--- config.mk ---
export PLATFORM = ihp-sg13g2
export DESIGN_NAME = permutation_sequencer
export DESIGN_NICKNAME = d
export VERILOG_FILES = /design/src/rtl/permutation_sequencer_pkg.sv /design/src/rtl/permutation_sequencer_line_counter.sv /design/src/rtl/permutation_sequencer.sv
export SDC_FILE = /design/constraint.sdc
export NUM_CORES = 1
export LEC_CHECK = 0
export BUFFER_PORTS_ARGS = -buffer_cell sg13g2_buf_2
export CORE_AREA = 18 18 81 84
export DETAILED_ROUTE_END_ITERATION = 8
export DIE_AREA = 0 0 99 102
export PLACE_DENSITY_LB_ADDON = 0.3
export SETUP_SLACK_MARGIN = 0.2
export SLEW_MARGIN = 20
export SYNTH_ARGS = -nofsm -noshare
export SYNTH_HDL_FRONTEND = slang
export SYNTH_SLANG_ARGS = --single-unit
export TNS_END_PERCENT = 50
--- constraint.sdc ---
create_clock -name clk -period 1.55 [get_ports clk]
set_clock_uncertainty 0.2 [all_clocks]
set_input_delay 0.31 -clock clk [delete_from_list [all_inputs] [get_ports clk]]
set_output_delay 0.31 -clock clk [all_outputs]
set_load 0.01 [all_outputs]
--- src/rtl/permutation_sequencer_pkg.sv ---
// Shared types and defaults for the line-permutation sequencer.
package permutation_sequencer_pkg;

    typedef enum logic [2:0] {
        ST_IDLE    = 3'd0,
        ST_READ    = 3'd1,
        ST_PERMUTE = 3'd2,
        ST_WRITE   = 3'd3,
        ST_DONE    = 3'd4
    } state_t;

    localparam int LINE_W        = 25;
    localparam int DEF_NUM_LINES = 64;
    localparam int DEF_ADDR_W    = 6;

endpackage

--- src/rtl/permutation_sequencer_line_counter.sv ---
// Line address up-counter with terminal-count flag; saturates at NUM_LINES-1.
module line_counter #(
    parameter int ADDR_W    = 6,
    parameter int NUM_LINES = 64
) (
    input  logic              clk,
    input  logic              rst,
    input  logic              clr,
    input  logic              inc,
    output logic [ADDR_W-1:0] value,
    output logic              tc
);

    localparam logic [ADDR_W-1:0] LAST = ADDR_W'(NUM_LINES - 1);

    assign tc = (value == LAST);

    always_ff @(posedge clk or posedge rst) begin
        if (rst) begin
            value <= '0;
        end else if (clr) begin
            value <= '0;
        end else if (inc && !tc) begin
            value <= value + ADDR_W'(1);
        end
    end

endmodule

--- src/rtl/permutation_sequencer.sv ---
// Walks lines 0..NUM_LINES-1: fetch, ROUNDS permute passes, write back, with
// reader/writer handshakes and abort.
module permutation_sequencer
    import permutation_sequencer_pkg::*;
#(
    parameter int NUM_LINES = DEF_NUM_LINES,
    parameter int ADDR_W    = DEF_ADDR_W,
    parameter int ROUNDS    = 1
) (
    input  logic              clk,
    input  logic              rst,
    input  logic              start,
    input  logic              abort,
    input  logic              rd_ack,
    input  logic              wr_ack,
    output logic [ADDR_W-1:0] line_addr,
    output logic              rd_req,
    output logic              reg_clr,
    output logic              reg_ld,
    output logic              sel_perm,
    output logic              perm_en,
    output logic              wr_req,
    output logic              busy,
    output logic              done
);

    localparam int RND_W = (ROUNDS > 1) ? $clog2(ROUNDS) : 1;
    localparam logic [RND_W-1:0] LAST_ROUND = RND_W'(ROUNDS - 1);

    state_t           state, state_nx;
    logic [RND_W-1:0] round;
    logic             cnt_clr, cnt_inc, last_line;
    logic             rnd_clr, rnd_inc;

    line_counter #(
        .ADDR_W    (ADDR_W),
        .NUM_LINES (NUM_LINES)
    ) u_line_counter (
        .clk   (clk),
        .rst   (rst),
        .clr   (cnt_clr),
        .inc   (cnt_inc),
        .value (line_addr),
        .tc    (last_line)
    );

    always_ff @(posedge clk or posedge rst) begin
        if (rst) begin
            state <= ST_IDLE;
        end else begin
            state <= state_nx;
        end
    end

    always_ff @(posedge clk or posedge rst) begin
        if (rst) begin
            round <= '0;
        end else if (rnd_clr) begin
            round <= '0;
        end else if (rnd_inc) begin
            round <= (round == LAST_ROUND) ? '0 : round + RND_W'(1);
        end
    end

    always_comb begin
        state_nx = state;
        cnt_clr  = 1'b0;
        cnt_inc  = 1'b0;
        rnd_clr  = 1'b0;
        rnd_inc  = 1'b0;
        rd_req   = 1'b0;
        reg_clr  = 1'b0;
        reg_ld   = 1'b0;
        sel_perm = 1'b0;
        perm_en  = 1'b0;
        wr_req   = 1'b0;
        done     = 1'b0;
        busy     = (state != ST_IDLE);

        // Moore decode; reg_ld in READ additionally qualifies on the ack.
        unique case (state)
            ST_IDLE: reg_clr = 1'b1;
            ST_READ: begin
                rd_req = 1'b1;
                reg_ld = rd_ack;
            end
            ST_PERMUTE: begin
                perm_en  = 1'b1;
                sel_perm = 1'b1;
                reg_ld   = 1'b1;
            end
            ST_WRITE: wr_req = 1'b1;
            ST_DONE:  done   = 1'b1;
            default: ;
        endcase

        // Abort outranks any handshake landing in the same cycle.
        if (state != ST_IDLE && abort) begin
            state_nx = ST_IDLE;
            cnt_clr  = 1'b1;
            rnd_clr  = 1'b1;
        end else begin
            unique case (state)
                ST_IDLE: begin
                    cnt_clr = 1'b1;
                    if (start) begin
                        state_nx = ST_READ;
                        rnd_clr  = 1'b1;
                    end
                end
                ST_READ: begin
                    if (rd_ack) begin
                        state_nx = ST_PERMUTE;
                        rnd_clr  = 1'b1;
                    end
                end
                ST_PERMUTE: begin
                    rnd_inc = 1'b1;
                    if (round == LAST_ROUND) begin
                        state_nx = ST_WRITE;
                    end
                end
                ST_WRITE: begin
                    if (wr_ack) begin
                        if (last_line) begin
                            state_nx = ST_DONE;
                        end else begin
                            cnt_inc  = 1'b1;
                            state_nx = ST_READ;
                        end
                    end
                end
                ST_DONE: begin
                    state_nx = ST_IDLE;
                    cnt_clr  = 1'b1;
                end
                default: begin
                    state_nx = ST_IDLE;
                    cnt_clr  = 1'b1;
                    rnd_clr  = 1'b1;
                end
            endcase
        end
    end

endmodule
==> impl_metrics.csv, run 1 <==
group,metric,value,unit
status,status,"complete, no violations",
detailed_routing,drt-total-wl,1976,um
yosys,synth_area_per_cell,14.09,um^2
timing,fmax,0.7591,GHz
yosys,synth_top_area_cell,"dfrbpq_1",
timing,worst_pin_slew,0.1979,ns
clock_network,cts_buffers,3,
detailed_routing,post-route-drc-count,0,
yosys,yosys.area_share.simple,42.86,%
worst_hold_path,min_path_type,"in -> reg",
yosys,yosys.cell_count.top_type,"nor2_1",
detailed_routing,dr.first_iter.drc_count,25,
placed_design,gp_congestion,0.4780,
critical_path,r2r_setup_slack,0.33,ns
yosys,synth_mux_area_share,0,%
detailed_routing,route.metal4.wl,13,um
critical_path,end_kind,"primary output",
yosys,synth_warnings,1,
timing,drv_fanout,0,
die,rows,17,
critical_path,arrival,0.81,ns
detailed_routing,wire_per_inst,20.37,um
die,die_y,102,um
layout,regArea,442.7,um^2
detailed_routing,ant_nets,0,
global_routing,antenna_found_initial,0,
clock_network,clkLatencyLatePin,0.16,ns
power,ir_drop,0.004321,V
yosys,syn-instance-count,73,
critical_path,crit_required,1.04,ns
global_routing,grt_pass1_wl,3189,um
yosys,synth_top_area_share,42.86,%
detailed_routing,metal2_length,1133,um
global_routing,grt_max_degree,9,
detailed_routing,first_pass_iters,4,
die,tapCellCount,0,
critical_path,crit_fanout,7,
yosys,synth_nets,79,
global_routing,metal2_usage,7.475,%
yosys,synth_comb_area_leader,"simple AND/OR/NAND/NOR gates",
layout,drive_gt1_share,30.93,%
yosys,synth_ff_type,"dfrbpq_1",
clock_network,clock_sinks,9,
die,boundaryPins,20,
timing,rsz0062_at_grt,"true",
flow_run,cap_violations,0,
timing,max-slew-margin-rel,92.11,%
yosys,netlist_top_cells_area,"dfrbpq_1 (43%), nor2_1 (7.8%), a21oi_1 (6.2%)",
layout,insertedDiodeCount,0,
clock_network,hold_buffers,0,
die,core_area,4010,um^2
critical_path,cp-endpoint,"reg_ld",
power,pwr_density_cell,451.7,nW/um^2
critical_path,rr_worst_depth,5,
global_routing,grtUsagemetal3,4.794,%
layout,fin_nets,104,
die,die_area,10100,um^2
yosys,synth-xor-area-share,0,%
yosys,ys_types,22,
detailed_routing,viasPerCell,5.495,
placed_design,post-dp-hpwl,1544,um
clock_network,cts_tree,"built",
timing,fin_crit_sh,84.99,%
yosys,syn_area,1029,um^2
global_routing,grt.total_usage,3.004,%
timing,slew_violations,0,
detailed_routing,metal3_length,830,um
clock_network,root_buffer,"buf_2",
global_routing,grt_overflow,0,
power,total_leakage_power,177.0,nW
yosys,ys_seq_area_share,42.86,%
global_routing,gr-max-usage-layer,"Metal2",
timing,hold_violations,0,
timing,final.setup.tns,0,ns
layout,area_growth,20.11,%
layout,multi_input_area,529.8,um^2
die,start_util,25.66,%
layout,fill_cells,281,
critical_path,critical_path_class,"reg -> out",
timing,setup_viol,0,
layout,final_util,30.81,%
clock_network,clk_path_buf_depth,2,
clock_network,clk_pin_slew,0.06,ns
placed_design,io_buffers,19,
yosys,synth_compound_area_share,7.937,%
global_routing,grt_pass1_vias,541,
die,die_w,99,um
yosys,ys_seq_elements,9,
clock_network,cts_max_level,1,
timing,period_minus_slack,1.317,ns
critical_path,r2r_end,"u_line_counter.value[5]",
yosys,synth_common_cells,"nor2_1 (11), dfrbpq_1 (9), a21oi_1 (7), nor3_1 (7)",
critical_path,r2r-start,"state[2]",
critical_path,crit_path_start,"state[1]",
detailed_routing,vias,533,
critical_path,critPathLaunchType,"register",
global_routing,metal4_usage,0,%
==> power breakdown <==
part	total (W)	internal [W]	switching [W]
Clock	0.0000907	0.0000404	0.0000502
Sequential	0.000340	0.000328	0.0000121
Combinational	0.000128	0.0000580	0.0000697
==> worst max-delay path, stage by stage (launching register included) <==
cell      delay, ns
dfrbpq_2       0.23
buf_2          0.12
nor2_1         0.09
a21oi_1        0.05
nor2_1         0.06
buf_2          0.09
==> timing repair <==
item / CTS / global route
resized for setup: 1 / 2
cloned: 0 / 0
setup buffers: 1 / 0
endpoints found under the setup margin: 3 / 5
==> worst min-delay path by stage <==
stage / start / to / slack [ns] / cells past startpoint
after floorplan: u_line_counter.value[2] / u_line_counter.value[2] / 0.1 / 2
after global placement: u_line_counter.value[2] / u_line_counter.value[2] / 0.1 / 2
after detailed placement: u_line_counter.value[2] / u_line_counter.value[2] / 0.1 / 2
after CTS: abort / state[2] / 0.08 / 2
after global routing: abort / state[2] / 0.07 / 2
final: abort / state[2] / 0.09 / 2
==> placed cells by master, fill, tap and decap left out, drive strengths merged <==
master,count
buf,26
nor2,12
dfrbpq,9
a21oi,7
nor3,7
inv,6
nor2b,5
and2,4
nand2b,4
nand2,4
nand3,3
and3,2
o21ai,2
nand3b,2
or2,2
nor4,2
==> cell type report <==
cell class / count / share of cell area (%)
inverter: 5 / 2.203
timing repair buffer: 23 / 16.45
clock inverter: 1 / 0.4405
clock buffer: 3 / 2.203
multi-input combinational: 56 / 42.88
sequential: 9 / 35.83
==> routing by layer <==
layer | share of wire (%) | up-vias
Metal1 | - | 294
Metal2 | 57 | 233
Metal3 | 42 | 6
Metal4 | 0.66 | 0
Metal5 | 0 | -
==> flip-flops by register name (all words and copies together) (netlist names) <==
register	count
u_line_counter.value	6
state	3
==> cells by family (layout without fill, tap and decap cells) <==
| logic type | count (synthesis) | count (layout) |
|---|---|---|
| AO/OA/AOI/OAI | 9 | 9 |
| flip-flops | 9 | 9 |
| AND/OR/NAND/NOR | 47 | 47 |
| buffers and inverters | 8 | 32 |
==> stage by stage <==
step	hold slack (ns)	total power, W	setup slack [ns]	cells	area (um^2)
2_1_floorplan	0.09996	0.0004325	0.4338	73	1029
3_3_place_gp	0.09930	0.0004704	0.3045	92	1185
3_5_place_dp	0.09767	0.0004682	0.3072	92	1185
4_1_cts	0.08376	0.0005597	0.1952	97	1227
5_1_grt	0.07200	0.0005881	0.1435	97	1236
6_report	0.09134	0.0005581	0.2327	97	1236
Power figures use the tool's default switching activity.
==> run 2, diff against run 1 <==
Clock period 1.55 ns to 1.14 ns, I/O delays scaled along.
==> impl_metrics.csv, run 2 (synthesis results as in run 1) <==
group,metric,value,unit
status,status,"complete, but fails checks",
status,violations,"negative setup slack",
die,die_w,99,um
power,ir_drop,0.003840,V
detailed_routing,route.metal4.wl,37,um
die,core_area,4010,um^2
placed_design,gp_congestion,0.4738,
placed_design,place_ws,0.03507,ns
timing,slew_violations,0,
global_routing,grt.total_usage,3.650,%
die,tapCellCount,0,
die,boundaryPins,20,
placed_design,post-dp-hpwl,1709,um
worst_hold_path,min_path_type,"in -> reg",
clock_network,clock_sinks,9,
clock_network,cts_buffers,3,
critical_path,crit_required,0.71,ns
clock_network,hold_buffers,0,
critical_path,critPathLaunchType,"register",
critical_path,max_stage_delay,0.22,ns
power,total_power,0.0008945,W
critical_path,end_kind,"primary output",
timing,fmax,0.8611,GHz
layout,fill_cells,258,
die,rows,17,
detailed_routing,viasPerCell,5.336,
detailed_routing,metal3_length,994,um
detailed_routing,ant_nets,0,
layout,final_util,41.13,%
timing,period_minus_slack,1.161,ns
detailed_routing,wire_per_inst,21.81,um
critical_path,crit_slowest_cell,"dfrbpq_2",
clock_network,clk_path_buf_depth,2,
detailed_routing,vias,667,
placed_design,io_buffers,19,
timing,hold_violations,0,
detailed_routing,dr.first_iter.drc_count,33,
layout,area_growth,60.32,%
critical_path,crit_fanout,4,
timing,worst_pin_slew,0.1973,ns
critical_path,critPathTopFamily,"flip-flops",
critical_path,arrival,0.73,ns
timing,rsz0062_at_grt,"true",
critical_path,path_buf_inv,2,
detailed_routing,metal2_length,1694,um
die,die_area,10100,um^2
power,pwr_density_cell,542.3,nW/um^2
timing,fin_crit_sh,101.9,%
flow_run,cap_violations,0,
detailed_routing,drt-total-wl,2726,um
clock_network,clkLatencyLatePin,0.16,ns
clock_network,clk_pin_slew,0.05,ns
layout,insertedDiodeCount,0,
layout,regMostFlops,"u_line_counter.value",
timing,drv_fanout,0,
clock_network,cts_tree,"built",
layout,final_cell_mix,"buf_1 (24), buf_2 (22), dfrbpq_2 (8)",
layout,final_common_cell,"buf_1",
detailed_routing,first_pass_iters,4,
timing,setup_viol,3,
clock_network,cts_max_level,1,
layout,drive_gt1_share,45.60,%
global_routing,grt_max_degree,7,
timing,max-slew-margin-rel,92.13,%
power,total_leakage_power,158.4,nW
global_routing,antenna_found_initial,0,
critical_path,path_cells,"buf_2, nor2_2, and2_1, buf_2",
die,die_y,102,um
global_routing,grt_pass1_vias,610,
timing,worst_slack,-0.02135,ns
global_routing,grt_overflow,0,
critical_path,critical_path_class,"reg -> out",
detailed_routing,post-route-drc-count,0,
critical_path,cp_common_cell,"buf_2",
global_routing,grt_pass1_wl,3895,um
die,start_util,25.66,%
clock_network,root_buffer,"buf_2",
layout,fin_nets,132,
layout,top_regs,"u_line_counter.value (6), state (3)",
layout,largest_reg_flops,6,
==> run 2: cell types whose count changed in the layout (fill, tap and decap cells not counted), moves of 2 or more <==
cell      delta
nor3_1       -2
nor3_2       +2
a21oi_1      -4
buf_8        +7
dfrbpq_2     +7
nor2_2       +4
nor2_1       -4
dfrbpq_1     -7
a21oi_2      +4
buf_1       +21
==> run 2: final cells by class <==
class                      instances  area (um^2)  area share [%]
clock buffer                       3        27.22           1.650
clock inverter                     1        5.443          0.3300
inverter                           5        39.92           2.420
multi-input combinational         56        595.1           36.08
sequential                         9        455.4           27.61
timing repair buffer              51        526.2           31.90
==> run 2: worst register-to-register path, stage delays in order, from the launching register on <==
cell and delay (ns):
dfrbpq_2 0.23, nand2_2 0.08, buf_1 0.08, buf_1 0.07, buf_1 0.06, buf_1 0.07, nand3b_1 0.05, a21oi_1 0.08
nor4_2 0.10
==> run 2: per-stage QoR <==
| stage | cell area (um^2) | TNS [ns] | hold slack (ns) | std cells |
|---|---|---|---|---|
| after floorplan | 1045 | 0 | 0.08875 | 73 |
| after global routing | 1649 | -0.7112 | 0.005780 | 125 |
| after detailed placement | 1283 | 0 | 0.09969 | 102 |
| final | 1649 | -0.03954 | 0.02331 | 125 |
| after global placement | 1283 | 0 | 0.09151 | 102 |
| after CTS | 1526 | -0.008439 | 0.005139 | 119 |
==> run 2: per-layer routing <==
layer   track usage, %  part of all wire [%]
Metal5               0                     0
Metal4               0                   1.4
Metal3           5.091                    36
Metal2           10.01                    62
==> run 2: repair_timing <==
action                                  4_1_cts  5_1_grt
resized for setup                            20       13
pin swaps                                    13        7
endpoints found under the setup margin       20       22
setup buffers                                13        6
hold endpoints to repair                      0        1
==> run 2: final timing paths <==
| path | startpoint | endpoint | slack (ns) | depth (start not counted) |
|---|---|---|---|---|
| setup / recovery | state[0] | done | -0.02 | 4 |
| hold / removal | abort | state[2] | 0.02 | 2 |
| setup reg to reg | state[0] | state[2] | -0.02 | 8 |
| hold reg to reg | u_line_counter.value[1] | u_line_counter.value[1] | 0.11 | 2 |
| max in group asynchronous | rst | u_line_counter.value[1] | 0.44 | 3 |
| min in group asynchronous | rst | state[1] | 0.14 | 2 |
==> run 2: report_power, final <==
part	switching (W)	internal, W
sequential	0.0000143	0.000449
clock	0.0000689	0.0000549
combinational	0.000151	0.000156
total	0.000235	0.000660
